File: src/rtl/mem_arbiter_pkg.sv
// Shared types and constants for the two-master memory arbiter.
package mem_arbiter_pkg;

    typedef enum logic [1:0] {
        IDLE  = 2'd0,
        LOCK0 = 2'd1,
        LOCK1 = 2'd2
    } arb_state_t;

    localparam logic [2:0] LB  = 3'b000;
    localparam logic [2:0] LH  = 3'b001;
    localparam logic [2:0] LW  = 3'b010;
    localparam logic [2:0] LBU = 3'b100;
    localparam logic [2:0] LHU = 3'b101;
    localparam logic [2:0] SB  = 3'b000;
    localparam logic [2:0] SH  = 3'b001;
    localparam logic [2:0] SW  = 3'b010;

    localparam logic [31:0] MMIO_ADDR_A = 32'hf6fff070;
    localparam logic [31:0] MMIO_ADDR_B = 32'hffffff00;

endpackage

File: src/rtl/mem_align_chk.sv
// Combinational misalignment detector for one master's access.
module mem_align_chk
    import mem_arbiter_pkg::*;
(
    input  logic [2:0] funct3,
    input  logic [1:0] addr_lo,
    output logic       misaligned
);

    // Halfwords only fault when they would straddle a word boundary.
    always_comb begin
        misaligned = 1'b1;
        case (funct3)
            LB, LBU: misaligned = 1'b0;
            LH, LHU: misaligned = (addr_lo == 2'b11);
            LW:      misaligned = (addr_lo != 2'b00);
            default: misaligned = 1'b1;
        endcase
    end

endmodule

File: src/rtl/mem_arbiter.sv
// Two-master memory arbiter: round-robin with bounded read-modify-write locking.
module mem_arbiter
    import mem_arbiter_pkg::*;
#(
    parameter int LOCK_MAX = 16
) (
    input  logic        clk,
    input  logic        rst_n,
    input  logic        m0_req,
    input  logic        m0_we,
    input  logic        m0_lock,
    input  logic [31:0] m0_addr,
    input  logic [31:0] m0_wdata,
    input  logic [2:0]  m0_funct3,
    output logic        m0_gnt,
    output logic        m0_rvalid,
    output logic [31:0] m0_rdata,
    output logic        m0_err,
    input  logic        m1_req,
    input  logic        m1_we,
    input  logic        m1_lock,
    input  logic [31:0] m1_addr,
    input  logic [31:0] m1_wdata,
    input  logic [2:0]  m1_funct3,
    output logic        m1_gnt,
    output logic        m1_rvalid,
    output logic [31:0] m1_rdata,
    output logic        m1_err,
    output logic        mem_write,
    output logic [31:0] w_addr,
    output logic [31:0] r_addr,
    output logic [31:0] w_data,
    output logic [2:0]  funct3,
    input  logic [31:0] r_data
);

    localparam logic [4:0] LOCK_LIM = 5'(LOCK_MAX);

    arb_state_t state, state_nx;
    logic       ptr, ptr_nx;
    logic [4:0] lock_cnt, lock_cnt_nx, cnt_inc;
    logic       gnt0, gnt1, mis0, mis1, win_lock, other_req;

    mem_align_chk u_chk0 (.funct3(m0_funct3), .addr_lo(m0_addr[1:0]), .misaligned(mis0));
    mem_align_chk u_chk1 (.funct3(m1_funct3), .addr_lo(m1_addr[1:0]), .misaligned(mis1));

    // ptr=1 favours m1 on an IDLE tie; grants are gated by reset directly.
    always_comb begin
        gnt0 = 1'b0;
        gnt1 = 1'b0;
        if (rst_n) begin
            case (state)
                LOCK0: gnt0 = m0_req;
                LOCK1: gnt1 = m1_req;
                default: begin
                    if (m0_req && m1_req) begin
                        gnt0 = ~ptr;
                        gnt1 = ptr;
                    end else begin
                        gnt0 = m0_req;
                        gnt1 = m1_req;
                    end
                end
            endcase
        end
    end

    always_comb begin
        state_nx    = state;
        ptr_nx      = ptr;
        lock_cnt_nx = lock_cnt;
        win_lock    = gnt0 ? m0_lock : m1_lock;
        other_req   = gnt0 ? m1_req : m0_req;
        cnt_inc     = (lock_cnt >= LOCK_LIM) ? LOCK_LIM : lock_cnt + 5'd1;
        if (gnt0 || gnt1) begin
            ptr_nx = gnt0;
            if (win_lock && !(other_req && cnt_inc >= LOCK_LIM)) begin
                state_nx    = gnt0 ? LOCK0 : LOCK1;
                lock_cnt_nx = cnt_inc;
            end else begin
                state_nx    = IDLE;
                lock_cnt_nx = '0;
            end
        end
    end

    always_ff @(posedge clk or negedge rst_n) begin
        if (!rst_n) begin
            state    <= IDLE;
            ptr      <= 1'b0;
            lock_cnt <= '0;
        end else begin
            state    <= state_nx;
            ptr      <= ptr_nx;
            lock_cnt <= lock_cnt_nx;
        end
    end

    always_comb begin
        mem_write = 1'b0;
        w_addr    = '0;
        r_addr    = '0;
        w_data    = '0;
        funct3    = '0;
        if (gnt0) begin
            mem_write = m0_we & ~mis0;
            w_addr    = m0_addr;
            r_addr    = m0_addr;
            w_data    = m0_wdata;
            funct3    = m0_funct3;
        end else if (gnt1) begin
            mem_write = m1_we & ~mis1;
            w_addr    = m1_addr;
            r_addr    = m1_addr;
            w_data    = m1_wdata;
            funct3    = m1_funct3;
        end
    end

    always_ff @(posedge clk or negedge rst_n) begin
        if (!rst_n) begin
            m0_rvalid <= 1'b0;
            m0_err    <= 1'b0;
            m0_rdata  <= '0;
            m1_rvalid <= 1'b0;
            m1_err    <= 1'b0;
            m1_rdata  <= '0;
        end else begin
            m0_rvalid <= gnt0;
            m0_err    <= gnt0 & mis0;
            m1_rvalid <= gnt1;
            m1_err    <= gnt1 & mis1;
            if (gnt0) m0_rdata <= (!m0_we && !mis0) ? r_data : '0;
            if (gnt1) m1_rdata <= (!m1_we && !mis1) ? r_data : '0;
        end
    end

    assign m0_gnt = gnt0;
    assign m1_gnt = gnt1;

endmodule

File: config.mk
export PLATFORM = ihp-sg13g2
export DESIGN_NAME = mem_arbiter
export DESIGN_NICKNAME = d
export VERILOG_FILES = /design/src/rtl/mem_arbiter_pkg.sv /design/src/rtl/mem_align_chk.sv /design/src/rtl/mem_arbiter.sv
export SDC_FILE = /design/constraint.sdc
export NUM_CORES = 1
export LEC_CHECK = 0
export BUFFER_PORTS_ARGS = -buffer_cell sg13g2_buf_4
export CORE_ASPECT_RATIO = 0.9
export CORE_MARGIN = 17
export CORE_UTILIZATION = 34
export CTS_CLUSTER_DIAMETER = 30
export DETAILED_ROUTE_END_ITERATION = 16
export GPL_TIMING_DRIVEN = 0
export PLACE_DENSITY = 0.68
export SYNTH_ARGS = -nofsm -noshare
export SYNTH_HDL_FRONTEND = slang
export SYNTH_SLANG_ARGS = --single-unit
File: constraint.sdc
create_clock -name clk -period 2 [get_ports clk]
set_input_delay 0.4 -clock clk [delete_from_list [all_inputs] [get_ports clk]]
set_output_delay 0.4 -clock clk [all_outputs]
set_load 0.02 [all_outputs]
Word-level counts from Yosys, hierarchy flattened
Index checks and enable logic that the tools add are counted.
W data, S select, Z words.
{"block": "word_totals", "reg_bits": 76, "input_bits": 174, "out_inout_bits": 170, "word_cells": 74}
{"block": "op_classes", "addsub": 1, "n_lt_le_gt_ge": 2, "n_eq_ne": 12, "n_mux": 24, "bitwise_logic": 7, "n_reduce_logical": 19}
{"op": "$mux W32", "n": 6}
{"op": "$eq A3 B3 Y1 const B", "n": 4}
{"op": "$ge A5 B5 Y1 const B", "n": 2}
{"op": "$mux W5", "n": 2}
{"op": "$mux W1", "n": 8}
{"op": "$reduce_or A2 Y1", "n": 4}
{"op": "$eq A2 B2 Y1 const B", "n": 3}
{"op": "$eq A3 B1 Y1 const B", "n": 2}
{"op": "$eq A3 B2 Y1 const B", "n": 2}
{"op": "$logic_not A3 Y1", "n": 2}
{"op": "$mux W3", "n": 2}
{"op": "$pmux W1 S3", "n": 2}
{"op": "$add A5 B1 Y5 const B", "n": 1}
{"op": "$logic_and A1 B1 Y1", "n": 5}
{"op": "$logic_not A1 Y1", "n": 5}
{"op": "$and A1 B1 Y1", "n": 4}
{"op": "$mux W2", "n": 2}
{"op": "$pmux W1 S2", "n": 2}
{"op": "$reduce_bool A2 Y1", "n": 2}
{"op": "$not A1 Y1", "n": 3}
{"op": "$eq A2 B1 Y1 const B", "n": 1}
{"op": "$logic_or A1 B1 Y1", "n": 1}

Depth between registers and ports, before layout
Gate-level depths: netlist of run 1.
{"block": "logic_depth", "word_depth": 9, "depth_mapped": 10, "mapped_depth_nobuf": 6}

Hierarchy
From an unflattened synthesis of run 1, not the netlist that was laid out.
{"block": "hier_totals", "cells_unflattened": 537, "area_unflattened_um2": 7759.5}
{"mod": "mem_arbiter", "instances": 1, "cells_per_inst": 529, "area_each_um2": 7672.4, "seq_area_each_um2": 3723.1}
{"mod": "mem_align_chk", "instances": 2, "cells_per_inst": 4, "area_each_um2": 43.5, "seq_area_each_um2": 0.0}

Worst setup path after synthesis of run 1
No wires, ideal clock.
{"block": "synth_path", "path_type": "input-to-output", "startpoint": "input port m0_req", "endpoint": "output port w_addr[13]", "t_arrival_ns": 1.279, "required_time_ns": 1.600, "slack_ns": 0.321, "stages": 10, "path_buffers": 4, "cell_sequence": "nand2b_1 o21ai_1 a21o_1 buf_2 inv_4 buf_4 buf_8 a22oi_1 inv_1 buf_1"}
{"block": "synth_between", "elab_chain_cells": 6, "elab_cells_between_ends": 9, "classes_between": "mux: 8; reduce/logical: 1"}
{"element": "from (decl)", "line": "mem_arbiter.sv:9", "text": "input logic m0_req,"}
{"element": "$logic_and A1 B1 Y1", "line": "mem_arbiter.sv:56", "text": "if (m0_req && m1_req) begin"}
{"element": "$mux W1", "line": "mem_arbiter.sv:56"}
{"element": "$pmux W1 S2", "line": "mem_arbiter.sv:52", "text": "case (state)"}
{"element": "$mux W1", "line": "mem_arbiter.sv:51", "text": "if (rst_n) begin"}
{"element": "$mux W32"}
{"element": "$mux W32 (*)"}
{"element": "to (decl)", "line": "mem_arbiter.sv:30", "text": "output logic [31:0] w_addr,"}
Mark *: on every way between the ends. The rest lies on a longest branch, timed or not.

Final worst setup path of run 1
{"block": "layout_path", "startpoint": "input port rst_n", "endpoint": "output port w_addr[30]"}
{"block": "layout_between", "elab_chain_cells": 3, "elab_cells_between_ends": 4, "classes_between": "mux: 4"}
{"element": "from (decl)", "line": "mem_arbiter.sv:8", "text": "input logic rst_n,"}
{"element": "$mux W1", "line": "mem_arbiter.sv:51"}
{"element": "$mux W32", "line": "mem_arbiter.sv:111", "text": "end else if (gnt1) begin"}
{"element": "$mux W32 (*)", "line": "mem_arbiter.sv:105", "text": "if (gnt0) begin"}
Marked as above.

==> flow_metrics.py, run 1 <==
metrics = {
    "status": {
        "status": "finished with violations",
        "violations": "fanout limit",
    },
    "clock_network": {
        "clk_pin_slew_ps": 30,
        "htreeDepth": 4,
        "cts_made_buffers": 17,
        "cts_hold_buf": 0,
        "cts_tree": "done",
        "insertion_delay_ps": 290,
        "root_buffer": "buf_8",
        "max-clock-path-buffers": 2,
        "clock_sinks": 76,
    },
    "sta": {
        "fin_crit_ps": 1940,
        "finalMaxSlewViolations": 0,
        "finalCritPeriodShare_pct": 97.1,
        "hold_viol_final": 0,
        "drv_fanout": 1,
        "clock_skew_ps": 3.41,
        "rsz0062_at_grt": "yes",
        "finalSetupViolCount": 0,
        "worstMarginPinSlew_ps": 301,
        "slew-limit-headroom_pct": 88.0,
        "fmax_mhz": 515,
    },
    "worst_setup_path": {
        "r2r_slack_ps": 410,
        "cp.required_ps": 1600,
        "r2r_end": "m0_rdata[26]",
        "cp-end-kind": "output port",
        "worstSetupStartpointType": "input port",
        "r2r_start": "state[1]",
        "path_class": "in -> out",
        "worst-path-max-fanout": 8,
        "cp_data_arrival_time_ps": 1540,
        "rr_worst_depth": 10,
    },
    "grt": {
        "grt_max_degree": 17,
        "grt_pass1_wl_um": 43800,
        "antenna_found_initial": 0,
        "grt_pass1_vias": 5321,
        "track_usage_pct": 12.2,
        "grt.overflow.total": 0,
    },
    "synthesis": {
        "ys_seq_area_share_pct": 50.5,
        "yosysUniqueCellTypes": 27,
        "yosysWarnings": 1,
        "syn_inst": 504,
        "synth.top_cell.area_share_pct": 50.5,
        "ys_ff_latch": 76,
        "synth_fp_nets": 678,
        "yosysTopAreaCell": "dfrbpq_1",
        "avgSynthCellArea_um2": 14.6,
        "yosys-top-cells-area": "dfrbpq_1 (50%), a22oi_1 (10%), o21ai_1 (9.2%), inv_1 (7.8%), nand2_1 (7.0%)",
        "synth_area_um2": 7380,
    },
    "pwr": {
        "vdd.ir_drop.worst_uv": 5910,
        "powerDensity_nw_per_um2": 469,
        "p_total_uw": 6410,
        "power.leakage_uw": 0.602,
    },
    "finish": {
        "area_delta_synth_final_pct": 85.4,
        "n_fill_cell": 1089,
        "antenna-diode-count": 0,
        "drive_above_1_share_pct": 44.5,
        "layout.cells.most_common_list": "buf_4 (348), inv_1 (106), o21ai_1 (75), dfrbpq_1 (75), nand2_1 (71)",
        "final_common_cell": "buf_4",
        "finalNetCount": 1084,
        "fin_area_um2": 13700,
    },
    "floorplan": {
        "core_area_um2": 21000,
        "fp.dieW_um": 189,
        "n_tap_cell": 0,
        "die_y_um": 174,
        "die_area_um2": 32900,
        "io_pins": 344,
        "start_util_pct": 35.1,
        "row_count": 36,
    },
    "flow_run": {
        "drv_cap": 0,
    },
    "hold_path": {
        "whs_endpoint": "m0_rdata[12]",
        "hold_class": "reg -> reg",
        "hp-start": "m0_rdata[12]",
        "whs_path_depth": 2,
    },
    "route": {
        "drc_errors": 0,
        "drt_iter0_drc": 253,
        "drtAntennaViolNets": 0,
        "dr.pass1.iters": 5,
        "vias": 5034,
        "wl_per_cell_um": 33.4,
        "viasPerCell": 5.52,
        "finalWirelength_um": 30500,
    },
    "placement": {
        "dp_hpwl_um": 26900,
        "port_buffers": 343,
        "place_area_um2": 12700,
        "place_congestion": 0.587,
    },
}
## critical path: stages
cell and delay, ps:
buf_4 100, buf_16 90, buf_8 80, and3_1 130, a22oi_1 90, buf_8 100
inv_4 40, buf_2 110, buf_8 100, a22oi_1 70, inv_1 60, buf_1 80
buf_4 100
## cell families after synthesis
| kind of cell | count (synthesis) | synth area share, % |
|---|---|---|
| compound gates | 157 | 21.4 |
| buf+inv | 170 | 16.9 |
| flops | 76 | 50.5 |
| simple gates | 101 | 11.2 |
## metal layers
layer	vias to the layer above	part of all wire [%]	GRT usage, %	routed length (um)
Metal5	-	0.11	0	33
Metal4	2	3.2	0.431	972
Metal3	122	44	19.1	13300
Metal2	2408	53	30.8	16200
Metal1	2502	-	-	-
## worst max path at each step
| stage | from | end | slack, ps | cells past startpoint |
|---|---|---|---|---|
| final | rst_n | w_addr[30] | 60 | 13 |
| after global routing | rst_n | w_addr[10] | -20 | 13 |
| after CTS | rst_n | w_addr[19] | 3 | 14 |
| after detailed placement | rst_n | w_addr[28] | -730 | 14 |
| after global placement | rst_n | w_addr[0] | -370 | 10 |
| after floorplan | m0_req | w_addr[13] | 320 | 10 |
## sequential cells by signal, indices dropped and copies added, names as in the netlist
register,cells
m0_rvalid,1
ptr,1
m0_rdata,32
state,2
m1_rvalid,1
m1_rdata,32
lock_cnt,5
m0_err,1
m1_err,1
## stage by stage
stage               setup slack, ps  cells  util, %  setup TNS [ps]  hold WS [ps]
floorplan                       321    504        -               0           281
global placement               -371    847     58.7          -27530           275
detailed placement             -733    888     60.2          -69430           281
CTS                            3.08    908     64.4               0           283
global route                  -16.0    912     65.0           -54.1           282
finish                         58.1    912     65.0               0           284
## power breakdown
group	total, uW	internal [uW]	switching (uW)
clock	1700	1200	498
combinational	2060	1030	1030
sequential	2660	2520	139
## synthesized netlist by cell type
| cell | number |
|---|---|
| inv_1 | 106 |
| dfrbpq_1 | 76 |
| o21ai_1 | 75 |
| nand2_1 | 71 |
| a22oi_1 | 69 |
| buf_1 | 39 |
| buf_2 | 16 |
| a21o_1 | 7 |
| a21oi_1 | 5 |
| and3_1 | 4 |
| nand2b_1 | 4 |
| and2_1 | 3 |
| buf_16 | 3 |
| buf_4 | 3 |
| nand3_1 | 3 |
| nor2_1 | 3 |
| nor4_1 | 3 |
| or3_1 | 3 |
| buf_8 | 2 |
| nor3_1 | 2 |
| a221oi_1 | 1 |
| and4_1 | 1 |
| inv_4 | 1 |
| nand2b_2 | 1 |
| nand3b_1 | 1 |
| nand4_1 | 1 |
| or2_1 | 1 |
## cell type report
cell class	count	area (um^2)	share of cell area [%]
repair buffers	389	5500	40.2
flip-flops and latches	76	3720	27.2
multi-input cells	258	2410	17.6
clock buffers	17	749	5.48
plain buffers	61	675	4.94
inverters	107	599	4.38
clock inverters	4	21.8	0.159
## timing repair
action	4_1_cts	5_1_grt
hold endpoints to repair	0	0
resized for setup	28	17
endpoints found under the setup margin	126	70
pin swaps	0	9
setup buffers	1	6
No activity file was read; power rests on OpenSTA's default activity.
==> run 2, diff against run 1 <==
- CORE_MARGIN: 17 -> 24
==> run 2 against run 1 <==
  * The run still ends with fanout limit unresolved
  * Register-to-register slack improved by 120 ps
  * Global-route usage is 0.83 points lower
  * Worst setup slack is essentially flat
  * Non-clock buffer count shrank 1
  * Worst hold slack improved by 1.1 ps
  * Critical path type unchanged
==> flow_metrics.py, run 2 (synthesis results as in run 1) <==
metrics = {
    "status": {
        "violations": "fanout limit",
        "status": "finished with violations",
    },
    "hold_path": {
        "hp-start": "m0_rdata[18]",
        "hold_class": "reg -> reg",
    },
    "placement": {
        "place_congestion": 0.695,
        "dp_hpwl_um": 29700,
        "port_buffers": 343,
        "place_area_um2": 12700,
    },
    "grt": {
        "grt.overflow.total": 0,
        "grt_pass1_wl_um": 46600,
        "antenna_found_initial": 0,
        "grt_max_degree": 17,
        "track_usage_pct": 11.4,
        "grt_pass1_vias": 5164,
    },
    "clock_network": {
        "clock_sinks": 76,
        "cts_hold_buf": 0,
        "insertion_delay_ps": 290,
        "clk_pin_slew_ps": 30,
        "max-clock-path-buffers": 2,
        "root_buffer": "buf_8",
        "htreeDepth": 4,
        "cts_tree": "done",
        "cts_made_buffers": 17,
    },
    "pwr": {
        "p_total_uw": 6500,
        "vdd.ir_drop.worst_uv": 14600,
        "p_sw_uw": 1700,
        "intPower_uw": 4790,
        "p_clk_share_pct": 26.2,
        "p_comb_share_pct": 32.9,
        "power.leakage_uw": 0.610,
        "p_seq_share_pct": 40.9,
        "p_sw_share_pct": 26.2,
        "powerDensity_nw_per_um2": 470,
    },
    "route": {
        "dr.pass1.iters": 4,
        "finalWirelength_um": 33600,
        "drtAntennaViolNets": 0,
        "wl_metal3_um": 14000,
        "wl_metal4_um": 1160,
        "vias": 5061,
        "wl_per_cell_um": 36.8,
        "drt_iter0_drc": 269,
        "wl_metal2_um": 18100,
        "viasPerCell": 5.56,
        "drc_errors": 0,
        "highest_layer": "Metal5",
    },
    "sta": {
        "hold_viol_final": 0,
        "finalSetupViolCount": 0,
        "finalMaxSlewViolations": 0,
        "slew-limit-headroom_pct": 87.9,
        "clock_skew_ps": 2.64,
        "finalCritPeriodShare_pct": 97.1,
        "rsz0062_at_grt": "yes",
        "worstMarginPinSlew_ps": 304,
        "fin_crit_ps": 1940,
        "drv_fanout": 1,
        "fmax_mhz": 515,
    },
    "floorplan": {
        "core_area_um2": 21100,
        "n_tap_cell": 0,
        "io_pins": 344,
        "fp.dieW_um": 203,
        "die_area_um2": 38200,
        "die_y_um": 188,
        "row_count": 36,
        "start_util_pct": 35.0,
    },
    "worst_setup_path": {
        "cp.required_ps": 1600,
        "cp_common_cell": "buf_8",
        "path_class": "in -> out",
        "worstSetupStartpointType": "input port",
        "cp-end-kind": "output port",
        "slowest_delay_ps": 130,
        "slowest_stage": "a22oi_1",
        "path_buf_inv": 10,
        "setup.worst_path.start": "rst_n",
        "path_cells": "buf_4, buf_8, buf_8, and2_1, a22oi_1, buf_8, inv_8, buf_2, buf_8, a22oi_1, inv_1, buf_2, buf_8",
        "worst-path-max-fanout": 8,
        "cp_data_arrival_time_ps": 1540,
        "critPathTopFamily": "buffers and inverters",
        "r2r_start": "state[1]",
    },
    "flow_run": {
        "drv_cap": 0,
    },
    "finish": {
        "area_delta_synth_final_pct": 87.6,
        "finalNetCount": 1083,
        "layout.cells.most_common_list": "buf_4 (343), inv_1 (109), o21ai_1 (75), dfrbpq_1 (75), nand2_1 (71)",
        "final_common_cell": "buf_4",
        "n_fill_cell": 1043,
        "antenna-diode-count": 0,
        "drive_above_1_share_pct": 44.6,
        "reg_top3": "m0_rdata: 32 flops, m1_rdata: 32 flops, lock_cnt: 5 flops",
        "fin_area_um2": 13800,
    },
}
run 2: cell count changes in the layout (fill, tap and decap cells not counted), moves of 3 or more:
cell   previous run  this run
inv_2             3         0
inv_1           106       109
buf_2            18        15
buf_8            13        21
buf_4           348       343
buf_1            68        65
run 2: what timing repair did:
| action | CTS | global route |
|---|---|---|
| gates resized for setup | 31 | 31 |
| setup buffers | 2 | 9 |
| setup endpoints to repair | 102 | 66 |
| pin swaps | 0 | 13 |
| cloned | 0 | 0 |
run 2: power by group through the flow:
| stage | logic [uW] | clock network (uW) | registers [uW] |
|---|---|---|---|
| after floorplan | 682 | 0 | 2790 |
| after global placement | 1950 | 0 | 2660 |
| after global routing | 2270 | 1800 | 2680 |
| final | 2140 | 1700 | 2660 |
| after detailed placement | 2020 | 0 | 2670 |
| after CTS | 2070 | 1730 | 2650 |
run 2: area by class of cell:
class / instances / area [um^2] / area share [%]
Multi-Input combinational cell: 258 / 2410 / 17.4
Buffer: 56 / 708 / 5.11
Clock inverter: 4 / 21.8 / 0.157
Clock buffer: 17 / 749 / 5.41
Timing Repair Buffer: 393 / 5620 / 40.6
Sequential cell: 76 / 3720 / 26.9
Inverter: 107 / 601 / 4.34
run 2: final timing paths:
kind / to / slack [ps] / cells past startpoint
min in group asynchronous: ptr / 470 / 3
setup / recovery: r_addr[19] / 60 / 13
hold / removal: m0_rdata[18] / 280 / 2
setup reg to reg: m0_rdata[28] / 530 / 9
hold reg to reg: m0_rdata[18] / 280 / 2
max in group asynchronous: m0_rdata[2] / 1110 / 3
run 2: worst min-delay path: stages (launching register included):
cell and delay, ps:
dfrbpq_1 180, nand2_1 40, o21ai_1 40
run 2: stage by stage:
step           setup slack (ps)  hold WS (ps)  instances  TNS [ps]  utilization, %
2_1_floorplan               321           281        504         0               -
3_3_place_gp               -339           275        847    -27530            58.6
3_5_place_dp               -788           280        888    -64620            60.0
4_1_cts                    3.42           281        909         0            64.3
5_1_grt                   -32.3           278        911     -71.1            65.6
6_report                   58.5           285        911         0            65.6
run 2: routing by layer:
metal / vias up / global-route usage, %
Metal5: - / 0.462
Metal4: 8 / 0.478
Metal3: 103 / 17.3
Metal2: 2455 / 28.6
Metal1: 2495 / -
==> run 3, diff against run 2 <==
- CORE_ASPECT_RATIO: 0.9 -> default
==> run 3 against run 2 <==
  * The flow still finishes with violations (fanout limit)
  * Clock skew rose by 2.4 ps
  * Maximum frequency rose by 0.94%
  * Clock power barely moved
==> flow_metrics.py, run 3 (synthesis results as in run 1) <==
metrics = {
    "grt": {
        "track_usage_pct": 11.3,
        "grt_max_degree": 17,
        "grt_pass1_vias": 5271,
        "grt_pass1_wl_um": 46300,
        "grt.overflow.total": 0,
        "antenna_found_initial": 0,
    },
    "placement": {
        "placed_cells": 890,
        "port_buffers": 343,
        "dp_hpwl_um": 29500,
        "place_congestion": 0.629,
    },
    "sta": {
        "finalCritPeriodShare_pct": 96.2,
        "hold_viol_final": 0,
        "worstMarginPinSlew_ps": 275,
        "fmax_mhz": 520,
        "clock_skew_ps": 5.08,
        "fin_crit_ps": 1920,
        "slew-limit-headroom_pct": 89.0,
        "finalMaxSlewViolations": 0,
        "drv_fanout": 1,
        "rsz0062_at_grt": "yes",
        "hold_ws_ps": 283,
        "finalSetupViolCount": 0,
    },
    "finish": {
        "finish.utilization_pct": 65.0,
        "area_delta_synth_final_pct": 85.9,
        "reg_top3": "m0_rdata: 32 flops, m1_rdata: 32 flops, lock_cnt: 5 flops",
        "antenna-diode-count": 0,
        "instances_no_fill": 913,
        "regArea_um2": 3720,
        "layout.cells.most_common_list": "buf_4 (351), inv_1 (107), o21ai_1 (75), dfrbpq_1 (75), nand2_1 (70)",
        "n_fill_cell": 1074,
        "multi_input_area_um2": 2410,
        "finalNetCount": 1085,
        "final_common_cell": "buf_4",
        "drive_above_1_share_pct": 44.6,
    },
    "status": {
        "violations": "fanout limit",
        "status": "finished with violations",
    },
    "worst_setup_path": {
        "cp_data_arrival_time_ps": 1520,
        "cp.required_ps": 1600,
        "crit_end": "w_addr[14]",
        "worstSetupStartpointType": "input port",
        "path_class": "in -> out",
        "r2r_start": "ptr",
        "r2r_slack_ps": 480,
        "r2r_end": "m0_rdata[28]",
        "rr_worst_depth": 11,
        "worst-path-max-fanout": 8,
        "setup.worst_path.start": "rst_n",
        "cp-end-kind": "output port",
    },
    "clock_network": {
        "clk_pin_slew_ps": 30,
        "cts_made_buffers": 17,
        "root_buffer": "buf_8",
        "cts_tree": "done",
        "cts_hold_buf": 0,
        "htreeDepth": 4,
        "insertion_delay_ps": 290,
        "max-clock-path-buffers": 2,
        "clock_sinks": 76,
    },
    "pwr": {
        "intPower_uw": 4750,
        "vdd.ir_drop.worst_uv": 5930,
        "p_total_uw": 6440,
        "p_clk_share_pct": 26.4,
        "p_comb_share_pct": 32.4,
        "powerDensity_nw_per_um2": 469,
        "p_sw_share_pct": 26.1,
        "power.leakage_uw": 0.611,
        "p_sw_uw": 1680,
        "p_seq_share_pct": 41.2,
    },
    "floorplan": {
        "n_tap_cell": 0,
        "fp.dieW_um": 195,
        "io_pins": 344,
        "start_util_pct": 35.0,
        "die_y_um": 195,
        "die_area_um2": 38100,
        "row_count": 38,
        "core_area_um2": 21100,
    },
    "route": {
        "drt_iter0_drc": 289,
        "viasPerCell": 5.67,
        "dr.pass1.iters": 4,
        "drtAntennaViolNets": 0,
        "vias": 5173,
        "finalWirelength_um": 33300,
        "drc_errors": 0,
        "wl_per_cell_um": 36.5,
    },
    "hold_path": {
        "hold_class": "reg -> reg",
    },
    "flow_run": {
        "drv_cap": 0,
    },
}
-- run 3: power groups by stage --
stage | sequential, uW | combinational, uW | clock (uW)
after detailed placement | 2670 | 2020 | 0
after global routing | 2680 | 2230 | 1780
after global placement | 2660 | 1950 | 0
after floorplan | 2790 | 682 | 0
final | 2650 | 2080 | 1700
after CTS | 2660 | 2070 | 1720
-- run 3: routing by layer --
layer	wire length, um	GRT usage, %
Metal5	0	0
Metal4	1150	0.0919
Metal3	13100	16.2
Metal2	19000	30.8
-- run 3: worst min-delay path by stage --
stage,to,slack [ps],depth (start not counted),from
2_1_floorplan,lock_cnt[3],280,2,lock_cnt[3]
3_3_place_gp,m0_rdata[0],270,2,m0_rdata[0]
3_5_place_dp,m1_rdata[18],280,2,m1_rdata[18]
4_1_cts,m1_rdata[10],280,3,r_data[10]
5_1_grt,m0_rdata[6],290,3,r_data[6]
6_report,m1_rdata[18],280,2,m1_rdata[18]
-- run 3: layout make-up --
cell class | count | share of cell area [%]
Timing Repair Buffer | 389 | 40.1
Sequential cell | 76 | 27.2
Multi-Input combinational cell | 258 | 17.6
Clock buffer | 17 | 5.47
Buffer | 62 | 5.12
Inverter | 107 | 4.35
Clock inverter | 4 | 0.159
-- run 3: metrics by stage --
step,worst slack (ps),setup TNS [ps],instance area (um^2)
finish,76.6,0,13700
global route,-22.9,-138,13700
CTS,13.9,0,13600
detailed placement,-738,-63360,12700
global placement,-455,-31610,12400
floorplan,321,0,7380
-- run 3: worst max-delay path: stages --
cell     delay [ps]
buf_4           100
buf_8            80
buf_8            80
and3_1          120
a22oi_1          80
buf_8           100
inv_4            50
buf_2           100
buf_8            90
a22oi_1          80
inv_1            50
buf_1            80
buf_4           110
-- run 3: timing repair --
action / CTS / global route
setup buffers: 2 / 4
pin swaps: 1 / 9
setup endpoints to repair: 102 / 54
resized for setup: 34 / 17
